**src/rtl/stream_mux_arb.sv**
```systemverilog
// Merges NUM_CH valid/ready streams onto one registered output stream.
// Channel choice is explicit via sel_i (MODE=0) or round-robin (MODE=1).
module stream_mux_arb #(
    parameter int DATA_W = 32,
    parameter int NUM_CH = 4,
    parameter int SEL_W  = 2,
    parameter int MODE   = 0
) (
    input  logic                     clk_i,
    input  logic                     rst_i,
    input  logic [NUM_CH*DATA_W-1:0] data_i,
    input  logic [NUM_CH-1:0]        valid_i,
    output logic [NUM_CH-1:0]        ready_o,
    input  logic [SEL_W-1:0]         sel_i,
    output logic [DATA_W-1:0]        data_o,
    output logic                     valid_o,
    input  logic                     ready_i,
    output logic [SEL_W-1:0]         grant_o
);

    logic [DATA_W-1:0] data_q;
    logic              valid_q;
    logic [SEL_W-1:0]  grant_q;
    logic [SEL_W-1:0]  last_q;

    logic              out_free;
    logic              sel_valid;
    logic [SEL_W-1:0]  rr_hi_win;
    logic [SEL_W-1:0]  rr_lo_win;
    logic              rr_hi_ok;
    logic              rr_lo_ok;
    logic [SEL_W-1:0]  win;
    logic              win_ok;
    logic [DATA_W-1:0] win_data;
    logic              acc;

    assign out_free = !valid_q || ready_i;

    // An out-of-range sel_i matches no channel, so it can never be accepted.
    always_comb begin
        // NOTE: every always_comb output gets a default first so no path leaves it unassigned (no latch).
        sel_valid = 1'b0;
        for (int k = 0; k < NUM_CH; k++) begin
            if (sel_i == SEL_W'(k)) begin
                sel_valid = valid_i[k];
            end
        end
    end

    // Rotating priority: the lowest valid channel above last_q wins; otherwise
    // wrap around to the lowest valid channel at or below last_q.
    always_comb begin
        rr_hi_win = '0;
        rr_lo_win = '0;
        rr_hi_ok  = 1'b0;
        rr_lo_ok  = 1'b0;
        for (int j = NUM_CH - 1; j >= 0; j--) begin
            if (valid_i[j]) begin
                if (SEL_W'(j) > last_q) begin
                    rr_hi_win = SEL_W'(j);
                    rr_hi_ok  = 1'b1;
                end else begin
                    rr_lo_win = SEL_W'(j);
                    rr_lo_ok  = 1'b1;
                end
            end
        end
    end

    always_comb begin
        if (MODE == 0) begin
            win    = sel_i;
            win_ok = sel_valid;
        end else begin
            win    = rr_hi_ok ? rr_hi_win : rr_lo_win;
            win_ok = rr_hi_ok || rr_lo_ok;
        end
    end

    // In explicit mode the selected channel sees ready even when it is idle;
    // the arbiter offers ready only to a channel it actually picked.
    always_comb begin
        ready_o  = '0;
        win_data = '0;
        for (int k = 0; k < NUM_CH; k++) begin
            if (win == SEL_W'(k)) begin
                ready_o[k] = out_free && ((MODE == 0) || win_ok);
                win_data   = data_i[k*DATA_W +: DATA_W];
            end
        end
    end

    assign acc = out_free && win_ok;

    always_ff @(posedge clk_i) begin
        // NOTE: state registers use non-blocking assignments so every flop samples pre-edge values.
        if (rst_i) begin
            valid_q <= 1'b0;
            // NOTE: data_q is reset only because data_o must read 0 after reset; wide datapath flops normally skip reset.
            data_q  <= '0;
            grant_q <= '0;
            last_q  <= SEL_W'(NUM_CH - 1);
        end else if (acc) begin
            data_q  <= win_data;
            grant_q <= win;
            valid_q <= 1'b1;
            last_q  <= win;
        end else if (valid_q && ready_i) begin
            valid_q <= 1'b0;
        end
    end

    assign data_o  = data_q;
    assign valid_o = valid_q;
    assign grant_o = grant_q;

endmodule

```
**config.mk**
```make
export PLATFORM = asap7
export DESIGN_NAME = stream_mux_arb
export DESIGN_NICKNAME = d
export VERILOG_FILES = /design/src/rtl/stream_mux_arb.sv
export SDC_FILE = /design/constraint.sdc
export NUM_CORES = 1
export LEC_CHECK = 0
export BUFFER_PORTS_ARGS = -buffer_cell BUFx2_ASAP7_75t_R
export CAP_MARGIN = 10
export CORE_ASPECT_RATIO = 0.8
export CORE_MARGIN = 1.5
export CORE_UTILIZATION = 30
export CORNER = BC
export CTS_CLUSTER_DIAMETER = 10
export DETAILED_ROUTE_END_ITERATION = 8
export SKIP_LAST_GASP = 1
export SLEW_MARGIN = 20
export SYNTH_ARGS = -nofsm -noshare
export SYNTH_HDL_FRONTEND = slang
export SYNTH_SLANG_ARGS = --single-unit
```
**constraint.sdc**
```tcl
# times in ps, capacitances in fF
create_clock -name clk_i -period 220 [get_ports clk_i]
set_clock_uncertainty 15 [all_clocks]
set_input_delay 22 -clock clk_i [delete_from_list [all_inputs] [get_ports clk_i]]
set_output_delay 22 -clock clk_i [all_outputs]
set_load 10 [all_outputs]
```
**asap7_excerpts/config.mk**
```make
# From asap7/config.mk (excerpt)
# The design's config.mk overrides what is set with ?=.
export DONT_USE_CELLS          = *x1p*_ASAP7* *xp*_ASAP7*
export DONT_USE_CELLS          += SDF* ICG*
export IO_PLACER_H             ?= M4
export IO_PLACER_V             ?= M5
export MIN_ROUTING_LAYER       ?= M2
export MIN_CLK_ROUTING_LAYER   ?= M4
export MAX_ROUTING_LAYER       ?= M7
```
**asap7_excerpts/tech.lef**
```lef
# From asap7/lef/asap7_tech_1x_201209.lef (excerpt)
LAYER M2
  TYPE ROUTING ;
  DIRECTION HORIZONTAL ;
  WIDTH 0.018 ;
  PITCH 0.045 0.036 ;
END M2
LAYER M3
  TYPE ROUTING ;
  DIRECTION VERTICAL ;
  PITCH 0.036 ;
  WIDTH 0.018 ;
END M3
LAYER M4
  TYPE ROUTING ;
  DIRECTION HORIZONTAL ;
  PITCH 0.048 ;
  WIDTH 0.024 ;
END M4
LAYER M5
  TYPE ROUTING ;
  DIRECTION VERTICAL ;
  PITCH 0.048 ;
  WIDTH 0.024 ;
END M5
LAYER M6
  TYPE ROUTING ;
  DIRECTION HORIZONTAL ;
  PITCH 0.064 ;
  WIDTH 0.032 ;
END M6
LAYER M7
  TYPE ROUTING ;
  DIRECTION VERTICAL ;
  PITCH 0.064 ;
  WIDTH 0.032 ;
  TYPE ROUTING ;
  DIRECTION VERTICAL ;
END M7
# From asap7/lef/asap7sc7p5t_28_R_1x_220121a.lef (excerpt)
SITE asap7sc7p5t
  CLASS CORE ;
  SIZE 0.054 BY 0.270 ;
END asap7sc7p5t
```
**asap7_excerpts/setRC.tcl**
```tcl
# From asap7/setRC.tcl (excerpt)
# Resistance in kohm and capacitance in fF, per um of wire. Final timing uses extracted values instead.
set_layer_rc -layer M2 -resistance 4.62311E-02 -capacitance 1.84542E-01
set_layer_rc -layer M3 -resistance 3.63251E-02 -capacitance 1.53955E-01
set_layer_rc -layer M4 -resistance 2.03083E-02 -capacitance 1.89434E-01
set_layer_rc -layer M5 -resistance 1.93005E-02 -capacitance 1.71593E-01
set_layer_rc -layer M6 -resistance 1.18619E-02 -capacitance 1.76146E-01
set_layer_rc -layer M7 -resistance 1.25311E-02 -capacitance 1.47030E-01
set_wire_rc -signal -resistance 3.23151E-02 -capacitance 1.73323E-01
set_wire_rc -clock -resistance 5.13971E-02 -capacitance 1.44549E-01
```
**asap7_excerpts/cells.lib**
```liberty
/* Parts of the Liberty data used for synthesis and timing (excerpt, values as in the source). It
   holds, for a selection of cell families, the type with the most instances after synthesis of the
   first run. It also covers part of the worst setup path after synthesis of the first run. Some of
   that path's arcs have their delay table, in full. Further tables are examples, with their first
   few index points only. All files have the units and conditions of the first. Everything else is
   left out. */
/* asap7/lib/NLDM/asap7sc7p5t_INVBUF_RVT_FF_nldm_220122.lib.gz */
library (asap7sc7p5t_INVBUF_RVT_FF_nldm_211120) {
  delay_model : table_lookup;
  capacitive_load_unit (1,ff);
  leakage_power_unit : "1pW";
  time_unit : "1ps";
  voltage_unit : "1V";
  nom_temperature : 0;
  nom_voltage : 0.77;
  operating_conditions (PVT_0P77V_0C) {
    process : 1;
    temperature : 0;
    voltage : 0.77;
  }
  lu_table_template (delay_template_7x7_x1) {
    variable_1 : input_net_transition;
    variable_2 : total_output_net_capacitance;
  }
  cell (BUFx2_ASAP7_75t_R) {
    area : 0.0729;
    pin (Y) {
      direction : output;
      function : "A";
      timing () {
        related_pin : "A";
        timing_sense : positive_unate;
        timing_type : combinational;
        cell_fall (delay_template_7x7_x1) {
          index_1 ("5, 10, 20, 40, 80, 160, 320");
          index_2 ("1.44, 2.88, 5.76, 11.52, 23.04, 46.08, 92.16");
          values ( \
            "13.3951, 15.6055, 19.421, 26.363, 39.8217, 66.6058, 120.096", \
            "15.033, 17.2451, 21.0313, 27.9712, 41.4448, 68.2199, 121.71", \
            "18.1586, 20.3794, 24.1683, 31.066, 44.5322, 71.325, 124.821", \
            "22.9131, 25.2633, 29.1814, 36.1697, 49.6531, 76.4239, 129.922", \
            "29.5341, 32.0679, 36.0939, 43.2757, 56.7233, 83.4518, 136.725", \
            "38.7051, 41.5085, 45.8997, 53.2235, 66.7106, 93.3994, 146.873", \
            "51.8613, 55.0698, 59.9474, 67.7138, 81.4166, 108.192, 161.789" \
          );
        }
      }
    }
    pin (A) {
      direction : input;
      capacitance : 0.577042;
      rise_capacitance : 0.577042;
      fall_capacitance : 0.576706;
    }
  }
  cell (INVx1_ASAP7_75t_R) {
    area : 0.04374;
    leakage_power () {
      value : 32.6162;
    }
    pin (Y) {
      direction : output;
      function : "!A";
    }
    pin (A) {
      direction : input;
      capacitance : 0.683716;
      rise_capacitance : 0.683678;
      fall_capacitance : 0.683716;
    }
  }
}
/* asap7/lib/NLDM/asap7sc7p5t_OA_RVT_FF_nldm_211120.lib.gz */
library (asap7sc7p5t_OA_RVT_FF_nldm_211120) {
  power_lut_template (power_template_7x7_x1) {
    variable_1 : input_transition_time;
    variable_2 : total_output_net_capacitance;
  }
  cell (OA211x2_ASAP7_75t_R) {
    area : 0.11664;
    leakage_power () {
      value : 109.87;
    }
    pin (Y) {
      direction : output;
      function : "(A1 * B * C) + (A2 * B * C)";
      internal_power () {
        related_pin : "C";
        when : "(!A1 * A2 * B)";
        rise_power (power_template_7x7_x1) {
          index_1 ("5, 10, 20");
          index_2 ("1.44, 2.88, 5.76");
          values ( \
            "0.241871, 0.248194, 0.257926", \
            "0.239628, 0.245737, 0.255553", \
            "0.236844, 0.242005, 0.245015" \
          );
        }
      }
    }
    pin (A1) {
      direction : input;
      capacitance : 0.541166;
      rise_capacitance : 0.536639;
      fall_capacitance : 0.541166;
    }
    pin (A2) {
      direction : input;
      capacitance : 0.570419;
      rise_capacitance : 0.570067;
      fall_capacitance : 0.570419;
    }
    pin (B) {
      direction : input;
      capacitance : 0.437017;
      rise_capacitance : 0.437017;
      fall_capacitance : 0.430291;
    }
    pin (C) {
      direction : input;
      capacitance : 0.447261;
      rise_capacitance : 0.447261;
      fall_capacitance : 0.439142;
    }
  }
}
/* asap7/lib/NLDM/asap7sc7p5t_SIMPLE_RVT_FF_nldm_211120.lib.gz */
library (asap7sc7p5t_SIMPLE_RVT_FF_nldm_250407) {
  lu_table_template (delay_template_7x7) {
    variable_1 : input_net_transition;
    variable_2 : total_output_net_capacitance;
  }
  power_lut_template (power_template_7x7) {
    variable_1 : input_transition_time;
    variable_2 : total_output_net_capacitance;
  }
  cell (NAND2x1_ASAP7_75t_R) {
    area : 0.08748;
    cell_leakage_power : 73.0228;
    leakage_power () {
      value : 73.0228;
    }
    pin (Y) {
      direction : output;
      function : "(!A) + (!B)";
      internal_power () {
        related_pin : "B";
        rise_power (power_template_7x7) {
          index_1 ("5, 10, 20");
          index_2 ("0.72, 1.44, 2.88");
          values ( \
            "0.258992, 0.283162, 0.305277", \
            "0.236216, 0.257186, 0.281577", \
            "0.228164, 0.240709, 0.257539" \
          );
        }
      }
    }
    pin (A) {
      direction : input;
      capacitance : 1.07898;
      rise_capacitance : 1.07898;
      fall_capacitance : 1.04531;
    }
    pin (B) {
      direction : input;
      capacitance : 1.08055;
      rise_capacitance : 1.07894;
      fall_capacitance : 1.08055;
    }
  }
  cell (NOR2x1_ASAP7_75t_R) {
    area : 0.08748;
    pin (Y) {
      direction : output;
      function : "(!A * !B)";
      timing () {
        related_pin : "B";
        timing_sense : negative_unate;
        timing_type : combinational;
        cell_fall (delay_template_7x7) {
          index_1 ("5, 10, 20, 40, 80, 160, 320");
          index_2 ("0.72, 1.44, 2.88, 5.76, 11.52, 23.04, 46.08");
          values ( \
            "5.76459, 7.58798, 11.061, 17.8188, 31.1867, 57.8425, 111.108", \
            "7.09374, 9.07232, 12.5792, 19.3799, 32.7821, 59.4597, 112.744", \
            "8.81029, 11.4265, 15.6103, 22.5113, 35.9617, 62.696, 115.993", \
            "11.1162, 14.5169, 20.0074, 28.5541, 42.3803, 69.1332, 122.453", \
            "14.1667, 18.6409, 25.8586, 37.1815, 54.4579, 82.1005, 135.469", \
            "18.2503, 24.149, 33.5791, 48.4299, 71.3225, 106.142, 161.47", \
            "23.5388, 31.4111, 43.8414, 63.4648, 93.5587, 139.744, 209.659" \
          );
        }
      }
    }
    pin (A) {
      direction : input;
      capacitance : 1.08944;
      rise_capacitance : 1.05275;
      fall_capacitance : 1.08944;
    }
    pin (B) {
      direction : input;
      capacitance : 1.10419;
      rise_capacitance : 1.10419;
      fall_capacitance : 1.10223;
    }
  }
}
/* asap7/lib/NLDM/asap7sc7p5t_SEQ_RVT_FF_nldm_220123.lib */
library (asap7sc7p5t_SEQ_RVT_FF_nldm_220123) {
  lu_table_template (delay_template_7x7) {
    variable_1 : input_net_transition;
    variable_2 : total_output_net_capacitance;
  }
  cell (DFFHQNx1_ASAP7_75t_R) {
    area : 0.2916;
    pin (QN) {
      direction : output;
      function : "IQN";
      timing () {
        related_pin : "CLK";
        timing_sense : non_unate;
        timing_type : rising_edge;
        cell_fall (delay_template_7x7) {
          index_1 ("5, 10, 20, 40, 80, 160, 320");
          index_2 ("0.72, 1.44, 2.88, 5.76, 11.52, 23.04, 46.08");
          values ( \
            "32.221, 35.789, 41.5655, 50.4255, 65.2031, 92.4605, 145.878", \
            "33.746, 37.3171, 43.095, 51.954, 66.7169, 93.9906, 147.409", \
            "36.461, 40.0331, 45.8049, 54.6668, 69.46, 96.7046, 150.123", \
            "40.3932, 43.9543, 49.7248, 58.5865, 73.3693, 100.627, 154.045", \
            "45.564, 49.1282, 54.8955, 63.7651, 78.5317, 105.809, 159.231", \
            "52.3004, 55.8437, 61.6145, 70.4879, 85.2735, 112.537, 165.966", \
            "60.604, 64.1543, 69.9242, 78.7897, 93.5819, 120.861, 174.31" \
          );
        }
      }
    }
    pin (CLK) {
      direction : input;
      capacitance : 0.52201;
      rise_capacitance : 0.517449;
      fall_capacitance : 0.52201;
    }
    pin (D) {
      direction : input;
      capacitance : 0.62135;
      rise_capacitance : 0.62135;
      fall_capacitance : 0.619256;
    }
    ff (IQN,IQNN) {
      clocked_on : "CLK";
      next_state : "!D";
    }
  }
}
```
# The excerpt's cells in the synthesized netlist of the first run
synth_cells_by_type:
  columns: ["cell", "n", "total_area_um2"]
  rows:
  - ["INVx1", 101, 4.418]
  - ["OA211x2", 97, 11.314]
  - ["NAND2x1", 64, 5.599]
  - ["DFFHQNx1", 35, 10.206]
  - ["NOR2x1", 35, 3.062]
  - ["BUFx2", 29, 2.114]
  - ["other types (11)", 58, 7.392]
  - ["total", 419, 44.104]

# Cell delays on the worst setup path before layout of the first run
# Ideal clock, no wire load.
synth_path_start:
  path_type: "register -> register"
  launch_clk_at_ps: 0.0
synth_arcs:
  columns: ["cell", "pins", "edge_in_out", "input_slew_ps", "fanout", "load_fF", "cell_delay_ps"]
  rows:
  - ["DFFHQNx1", "CLK->QN", "rise->fall", 0.0, 2, 1.77, 35.6]
  - ["NOR2x1", "A->Y", "fall->rise", 19.1, 3, 2.82, 15.8]
  - ["NOR2x1", "B->Y", "rise->fall", 20.8, 10, 6.17, 23.7]
  - ["BUFx2", "A->Y", "fall->fall", 34.5, 10, 5.86, 27.9]
  - ["AO221x1", "B2->Y", "fall->fall", 18.2, 1, 0.43, 22.2]
  - ["OA211x2", "B->Y", "fall->fall", 8.2, 1, 0.62, 25.0]
synth_capture:
  arrival_ps: 150.2
  t_required_ps: 194.9
  slack_ps: 44.7

==> flow_summary.json, run 1 <==
{
  "insertion_delay_ps": 40,
  "slowest_stage": "DFFHQNx1",
  "mostFrequentLayoutCells": "BUFx2 (177), INVx1 (101), OA211x2 (97)",
  "critical_path_class": "register to output port",
  "regArea_um2": 10.21,
  "min_to": "valid_o",
  "finalNonFillerCells": 666,
  "synth_area_leaders": "OA211x2 (26%), DFFHQNx1 (23%), NAND2x1 (13%)",
  "arrival_ps": 177,
  "cp_cell_sequence": "NOR2x1, NOR2x1, BUFx6f, AND2x2, BUFx4f",
  "port_buffers": 175,
  "ff2ff_setup_slack_ps": 20,
  "setup_ws_ps": 6.029,
  "vias": 4276,
  "boundaryPins": 176,
  "layout_min_cycle_time_ps": 214.0,
  "core_area_um2": 142.2,
  "grt_pass1_vias": 4081,
  "cts.clk_slew.worst_paths_ps": 15,
  "grt_start_max_net_pins": 66,
  "worstSetupEndpointType": "output port",
  "layout_commonest_cell": "BUFx2",
  "multi_input_area_um2": 26.29,
  "place_inst": 647,
  "synth_area_per_cell_um2": 0.1053,
  "power.leakage_nw": 33.64,
  "fp.dieW_um": 16.56,
  "synth_top_area_cell": "OA211x2",
  "grt_pass1_wl_mm": 2.075,
  "pre_cts_ws_ps": 29.75,
  "drtAntennaViolNets": 0,
  "critical_path_peak_fanout": 13,
  "cp.required_ps": 183,
  "finalCritPeriodShare_pct": 97.26,
  "worst_slew_pin_slew_ps": 109.0,
  "area_delta_synth_final_pct": 34.54,
  "start_kind": "register",
  "p_per_area_nw_per_um2": 14350,
  "wl_m2_um": 528,
  "drt_iter0_drc": 200,
  "ys_ff_latch": 35,
  "cp_slowest_stage_delay_ps": 43,
  "clock_path_buffers": 2,
  "cts_tree": "done",
  "insertedDiodeCount": 0,
  "syn_inst": 419,
  "path_buf_inv": 2,
  "fillers": 780,
  "fmax_mhz": 4674,
  "fin_total_pwr_w": 0.0008515,
  "yosys_warnings": 1,
  "whs_ps": 5.897,
  "grt_use_total_pct": 6.856,
  "root_buffer": "BUFx4",
  "gp_congestion": 0.5436,
  "final-max-slew-violation-count": 0,
  "initial_core_util_pct": 31.03,
  "die_y_um": 13.85,
  "crit_top_cell": "NOR2x1",
  "nNetsFinal": 726,
  "num_rows": 39,
  "route.m4.wl_um": 171,
  "hpwl_mm": 1.068,
  "wl_m3_um": 578,
  "post_drt_wl_per_cell_um": 2.041,
  "final-hold-violation-count": 0,
  "max-vdd-ir-drop_uv": 3391,
  "setup_violations": 0,
  "wl_mm": 1.359,
  "drive_gt1_share_pct": 53.91,
  "synth_top_area_share_pct": 25.65,
  "cp_top_family": "simple AND/OR/NAND/NOR gates",
  "min_from": "ready_i",
  "route.detailed.drc": 0,
  "htreeDepth": 2,
  "regToRegEndpoint": "grant_o[1]",
  "die_area_um2": 229.2,
  "cts_buffers": 5,
  "syn_area_um2": 44.11,
  "syn-num-nets": 556,
  "hp-class": "input pin to register",
  "firstDrtPassIters": 4,
  "yosysSeqAreaShare_pct": 23.14,
  "r2r_start": "valid_o",
  "max_cap_violations": 0,
  "clock-sinks": 35,
  "relSlewSlack_pct": 65.93,
  "grt_overflow": 0,
  "status": "completed",
  "routed_via_density": 6.420,
  "yosysUniqueCellTypes": 17,
  "min_path_cells": 4,
  "r2r_cells": 7
}
sequential cells by signal, summed over array words and instances (netlist names):
| signal | cells |
|---|---|
| valid_o | 1 |
| data_o | 32 |
| grant_o | 2 |
metrics by stage:
stage	setup TNS (ps)	instance area, µm²	utilization, %
2_1_floorplan	0	44.10	-
3_3_place_gp	0	57.45	40.41
3_5_place_dp	0	57.45	40.41
4_1_cts	0	58.67	41.27
5_1_grt	-0.2376	59.34	41.74
6_report	0	59.34	41.74
where the power goes:
group          total [W]  internal [W]  switching [W]
clock           0.000138     0.0000605      0.0000771
sequential      0.000284      0.000276     0.00000759
combinational   0.000430      0.000190       0.000240
total           0.000851      0.000527       0.000325
layout make-up:
type / instances / area share [%]
Timing Repair Buffer: 203 / 26.14
Tap cell: 78 / 3.833
Inverter: 102 / 7.543
Multi-Input combinational cell: 242 / 44.30
Clock buffer: 6 / 0.9828
Sequential cell: 35 / 17.20
worst max path at each step:
stage	slack, ps	start	cells after the start	end
global placement	29	valid_o	5	ready_o[2]
finish	6	valid_o	5	ready_o[0]
global route	-0.2	valid_o	5	ready_o[0]
CTS	1	valid_o	5	ready_o[2]
floorplan	45	valid_o	5	data_o[3]
detailed placement	30	valid_o	5	ready_o[0]
repair_timing:
item | CTS | global route
cloned | 0 | 2
resized for setup | 9 | 3
hold buffers | 4 | 0
setup endpoints to repair | 4 | 4
setup buffers | 2 | 5
endpoints found under the hold margin | 2 | 0
pin swaps | 1 | 2
synthesized netlist by cell type (all sizes together):
cell type	number
OA21	2
AOI22	1
AO21	2
OA211	97
NAND2	64
AO211	1
AND2	6
DFFHQN	35
INV	102
BUF	40
NOR2	35
AO221	33
AOI221	1
worst register-to-register path: cells and delay by family (launching register included):
family                 cells  stage delay, ps
buffers and inverters      3              70
AO/OA/AOI/OAI              2              35
flip-flops                 1              42
AND/OR/NAND/NOR            2              38
layer usage:
layer	track usage, %	part of all wire [%]	vias to the layer above
M4	4.018	13	91
M7	0	0	-
M6	0	0	0
M1	-	-	1756
M3	12.48	43	292
M5	2.464	6.0	0
M2	14.74	39	2137
logic make-up after synthesis:
logic type             share of synthesized area [%]
buffers and inverters                          17.26
AOI/OAI and AO/OA                              38.78
and+or+nand+nor                                20.83
DFF                                            23.14
No activity file was read; power rests on OpenSTA's default activity.
==> inputs of run 2 (changes only) <==
--- a/config.mk
+++ b/config.mk
@@ -5,7 +5,7 @@
 export SDC_FILE = /design/constraint.sdc
 export NUM_CORES = 1
 export LEC_CHECK = 0
-export BUFFER_PORTS_ARGS = -buffer_cell BUFx2_ASAP7_75t_R
+export BUFFER_PORTS_ARGS = -buffer_cell BUFx4_ASAP7_75t_R
 export CAP_MARGIN = 10
 export CORE_ASPECT_RATIO = 0.8
 export CORE_MARGIN = 1.5
@@ -13,6 +13,7 @@
 export CORNER = BC
 export CTS_CLUSTER_DIAMETER = 10
 export DETAILED_ROUTE_END_ITERATION = 8
+export SETUP_SLACK_MARGIN = 40.0
 export SKIP_LAST_GASP = 1
 export SLEW_MARGIN = 20
 export SYNTH_ARGS = -nofsm -noshare
==> flow_summary.json, run 2 (same netlist as run 1, synthesis figures left out) <==
{
  "post_drt_wl_per_cell_um": 2.130,
  "cts_tree": "done",
  "initial_core_util_pct": 31.03,
  "max-vdd-ir-drop_uv": 3132,
  "fin_total_pwr_w": 0.0009714,
  "grt_use_total_pct": 7.328,
  "critical_path_peak_fanout": 6,
  "min_path_cells": 4,
  "worst_slew_pin_slew_ps": 118.8,
  "grt_pass1_wl_mm": 2.196,
  "wl_m3_um": 611,
  "rsz0062_at_grt": "true",
  "grt_overflow": 0,
  "critical_path_class": "register to register",
  "firstDrtPassIters": 6,
  "layout_min_cycle_time_ps": 199.0,
  "r2r_cells": 8,
  "setup_ws_ps": 21.03,
  "switchingPower_w": 0.0003373,
  "worstSetupEndpointType": "register",
  "insertion_delay_ps": 41,
  "regToRegEndpoint": "data_o[0]",
  "final.setup.tns_ps": 0,
  "p_int_w": 0.0006340,
  "port_buffers": 175,
  "min_to": "valid_o",
  "vias": 4404,
  "power.leakage_nw": 42.23,
  "worstSetupStartpoint": "valid_o",
  "finalCritPeriodShare_pct": 90.44,
  "fmax_mhz": 5026,
  "final-max-slew-violation-count": 0,
  "wl_mm": 1.442,
  "route.m4.wl_um": 203,
  "p_per_area_nw_per_um2": 14480,
  "power_frac_comb_pct": 52.4,
  "hpwl_mm": 1.103,
  "mostFrequentLayoutCells": "BUFx4 (176), INVx1 (101), OA211x2 (97)",
  "status": "completed",
  "cts.clk_slew.worst_paths_ps": 17,
  "final-hold-violation-count": 0,
  "power_frac_seq_pct": 29.2,
  "drt_iter0_drc": 177,
  "htreeDepth": 2,
  "min_from": "ready_i",
  "gp_congestion": 0.5392,
  "core_area_um2": 142.2,
  "drive_gt1_share_pct": 54.92,
  "boundaryPins": 176,
  "start_kind": "register",
  "cp.required_ps": 239,
  "setup_violations": 0,
  "grt_pass1_vias": 4133,
  "area_delta_synth_final_pct": 52.13,
  "drtAntennaViolNets": 0,
  "largest_reg_flops": 32,
  "grt_start_max_net_pins": 65,
  "clkPwrFrac_pct": 18.4,
  "layout_commonest_cell": "BUFx4",
  "root_buffer": "BUFx4",
  "fillers": 778,
  "clock_path_buffers": 2,
  "die_area_um2": 229.2,
  "cts_buffers": 5,
  "p_sw_share_pct": 34.73,
  "ff2ff_setup_slack_ps": 21,
  "r2r_start": "valid_o",
  "die_y_um": 13.85,
  "relSlewSlack_pct": 62.86,
  "pre_cts_ws_ps": 23.91,
  "wl_m2_um": 536,
  "insertedDiodeCount": 0,
  "num_rows": 39,
  "hp-class": "input pin to register",
  "arrival_ps": 218,
  "max_cap_violations": 0,
  "nNetsFinal": 735,
  "routed_via_density": 6.505,
  "clock-sinks": 35,
  "fp.dieW_um": 16.56,
  "route.detailed.drc": 0
}
[run 2: cell types whose count changed in the layout (fill, tap and decap cells not counted), sizes merged]
cell,previous run,this run
BUF,209,220
[run 2: worst max-delay path by stage]
stage / endpoint / cells after the start
floorplan: data_o[3] / 5
global placement: data_o[19] / 6
detailed placement: data_o[29] / 6
CTS: ready_o[0] / 5
global route: ready_o[1] / 5
finish: data_o[0] / 8
[run 2: power groups by stage]
stage	clock, W	sequential, W	combinational [W]
floorplan	0	0.000291	0.000314
global placement	0	0.000291	0.000473
detailed placement	0	0.000291	0.000475
CTS	0.000181	0.000284	0.000496
global route	0.000189	0.000284	0.000529
finish	0.000179	0.000283	0.000509
[run 2: cell type report]
type,count,area [µm²],area share (%)
inverter,102,4.476,6.671
sequential,35,10.21,15.21
tap,78,2.274,3.390
timing repair buffer,212,22.67,33.79
clock buffer,8,0.8894,1.326
multi-input combinational,242,26.58,39.61
[run 2: repair_timing]
item                                    CTS  global route
endpoints found under the hold margin     2             1
setup buffers                             6             5
resized for setup                        22            16
cloned                                    3             4
hold buffers                              3             1
pin swaps                                 1            20
endpoints found under the setup margin   37            38
[run 2: per-layer routing]
layer	up-vias	share of wire [%]	track usage (%)
M7	-	0	0
M6	0	0	0
M5	0	6.3	2.658
M4	95	14	4.926
M3	321	42	13.14
M2	2212	37	15.39
M1	1776	-	-
[run 2: metrics by stage]
stage                     area, µm²  util (%)  hold slack (ps)  cells
after floorplan               44.10         -            3.682    419
after global routing          67.10     47.20            6.790    677
after global placement        62.83     44.19            21.32    647
after CTS                     65.71     46.23           0.1236    667
after detailed placement      62.83     44.19            21.40    647
final                         67.10     47.20            7.944    677
[run 2: worst max-delay path, stage by stage, from the launching register on]
cell	delay (ps)
DFFHQNx1	41
NOR2x1	15
BUFx6f	16
NOR2x2	11
BUFx6f	17
AOI22x1	24
BUFx3	20
BUFx6f	13
OA211x2	18
==> inputs of run 3 (changes only) <==
--- a/config.mk
+++ b/config.mk
@@ -8,10 +8,8 @@
 export BUFFER_PORTS_ARGS = -buffer_cell BUFx4_ASAP7_75t_R
 export CAP_MARGIN = 10
 export CORE_ASPECT_RATIO = 0.8
-export CORE_MARGIN = 1.5
 export CORE_UTILIZATION = 30
 export CORNER = BC
-export CTS_CLUSTER_DIAMETER = 10
 export DETAILED_ROUTE_END_ITERATION = 8
 export SETUP_SLACK_MARGIN = 40.0
 export SKIP_LAST_GASP = 1
==> flow_summary.json, run 3 (same netlist as run 1, synthesis figures left out) <==
{
  "status": "completed",
  "setup_violations": 0,
  "num_rows": 39,
  "fp.dieW_um": 15.56,
  "fin_total_pwr_w": 0.0009629,
  "vias": 4302,
  "pre_cts_ws_ps": 11.87,
  "relSlewSlack_pct": 73.90,
  "drtAntennaViolNets": 0,
  "root_buffer": "BUFx4",
  "worstSetupEndpointType": "output port",
  "critical_path_peak_fanout": 4,
  "firstDrtPassIters": 6,
  "drive_gt1_share_pct": 54.30,
  "top_usage_layer": "M2",
  "grt_pass1_wl_mm": 1.993,
  "worst_slew_pin_slew_ps": 83.52,
  "boundaryPins": 176,
  "grt_start_max_net_pins": 66,
  "nNetsFinal": 729,
  "final-max-slew-violation-count": 0,
  "finalNonFillerCells": 671,
  "routed_via_density": 6.411,
  "use_m3_pct": 14.39,
  "final.setup.tns_ps": 0,
  "gp_congestion": 0.5537,
  "cts_buffers": 5,
  "core_area_um2": 142.2,
  "r2r_start": "valid_o",
  "insertion_delay_ps": 40,
  "clock-sinks": 35,
  "multi_input_area_um2": 26.52,
  "grt_overflow": 0,
  "place_inst": 648,
  "grt_pass1_vias": 4186,
  "mostFrequentLayoutCells": "BUFx4 (176), INVx1 (101), OA211x2 (97)",
  "port_buffers": 175,
  "worstSetupStartpoint": "valid_o",
  "insertedDiodeCount": 0,
  "fmax_mhz": 4980,
  "fillers": 759,
  "route.detailed.drc": 0,
  "grt_use_total_pct": 7.718,
  "initial_core_util_pct": 31.03,
  "die_y_um": 12.85,
  "max-vdd-ir-drop_uv": 3051,
  "use_m2_pct": 16.96,
  "grtUsagem4_pct": 3.676,
  "htreeDepth": 2,
  "wl_mm": 1.312,
  "final-hold-violation-count": 0,
  "clock_path_buffers": 2,
  "cts.clk_slew.worst_paths_ps": 15,
  "drt_iter0_drc": 129,
  "power.leakage_nw": 41.77,
  "start_kind": "register",
  "rsz0062_at_grt": "true",
  "max_cap_violations": 0,
  "min_from": "rst_i",
  "layout_min_cycle_time_ps": 200.8,
  "p_per_area_nw_per_um2": 14450,
  "cp.required_ps": 183,
  "arrival_ps": 164,
  "cts_tree": "done",
  "largest_reg_flops": 32,
  "layout_commonest_cell": "BUFx4",
  "die_area_um2": 199.8,
  "critical_path_class": "register to output port",
  "hpwl_mm": 1.009,
  "finalCritPeriodShare_pct": 91.28,
  "final_util_pct": 46.88,
  "setup_ws_ps": 19.18,
  "regArea_um2": 10.21,
  "hp-class": "input pin to register",
  "area_delta_synth_final_pct": 51.11,
  "post_drt_wl_per_cell_um": 1.955
}
## run 3: cell types whose count changed in the layout (fill, tap and decap cells not counted)
cell / change
BUFx2: -1
BUFx3: -4
BUFx24: +1
BUFx10: -1
BUFx6f: -3
NOR2x1: +1
BUFx4f: +2
NOR2x2: -1
## run 3: routing by layer
layer	part of all wire (%)	routed length [µm]	vias to the layer above
M1	-	-	1764
M2	39	514	2153
M3	44	579	291
M4	11	140	94
M5	5.9	78	0
M6	0	0	0
M7	0	0	-
## run 3: repair_timing
action                                  in CTS  in global routing
hold buffers                                 3                  0
cloned                                       0                  4
setup buffers                                4                  4
gates resized for setup                     15                 20
hold endpoints to repair                     2                  0
pin swaps                                    1                 12
endpoints found under the setup margin       4                 35
## run 3: layout make-up
| cell class | instances | area share (%) |
|---|---|---|
| Inverter | 102 | 6.716 |
| Multi-Input combinational cell | 242 | 39.79 |
| Timing Repair Buffer | 206 | 33.43 |
| Clock buffer | 8 | 1.334 |
| Tap cell | 78 | 3.413 |
| Sequential cell | 35 | 15.31 |
## run 3: power breakdown
group	internal [W]	switching [W]	total [W]
registers	0.000276	0.00000732	0.000283
clock network	0.0000965	0.0000818	0.000178
logic	0.000257	0.000244	0.000501
total	0.000629	0.000333	0.000963
## run 3: metrics by stage
stage / cell area (µm²) / hold WS, ps
global route: 66.65 / 1.737
floorplan: 44.10 / 3.682
finish: 66.65 / 0.3554
global placement: 63.15 / 21.87
detailed placement: 63.15 / 21.61
CTS: 65.13 / 0.1577
## run 3: worst max-delay path: stages (launching register included)
cell	delay, ps
DFFHQNx1	41
NOR2x1	18
NOR2x1	16
BUFx6f	16
AND2x4	14
BUFx6f	15
## run 3: final timing paths
kind / cells past startpoint / endpoint / slack [ps]
max reg2reg: 8 / data_o[26] / 22
min: 4 / grant_o[1] / 0.4
max: 5 / ready_o[3] / 19
min reg2reg: 1 / grant_o[1] / 24
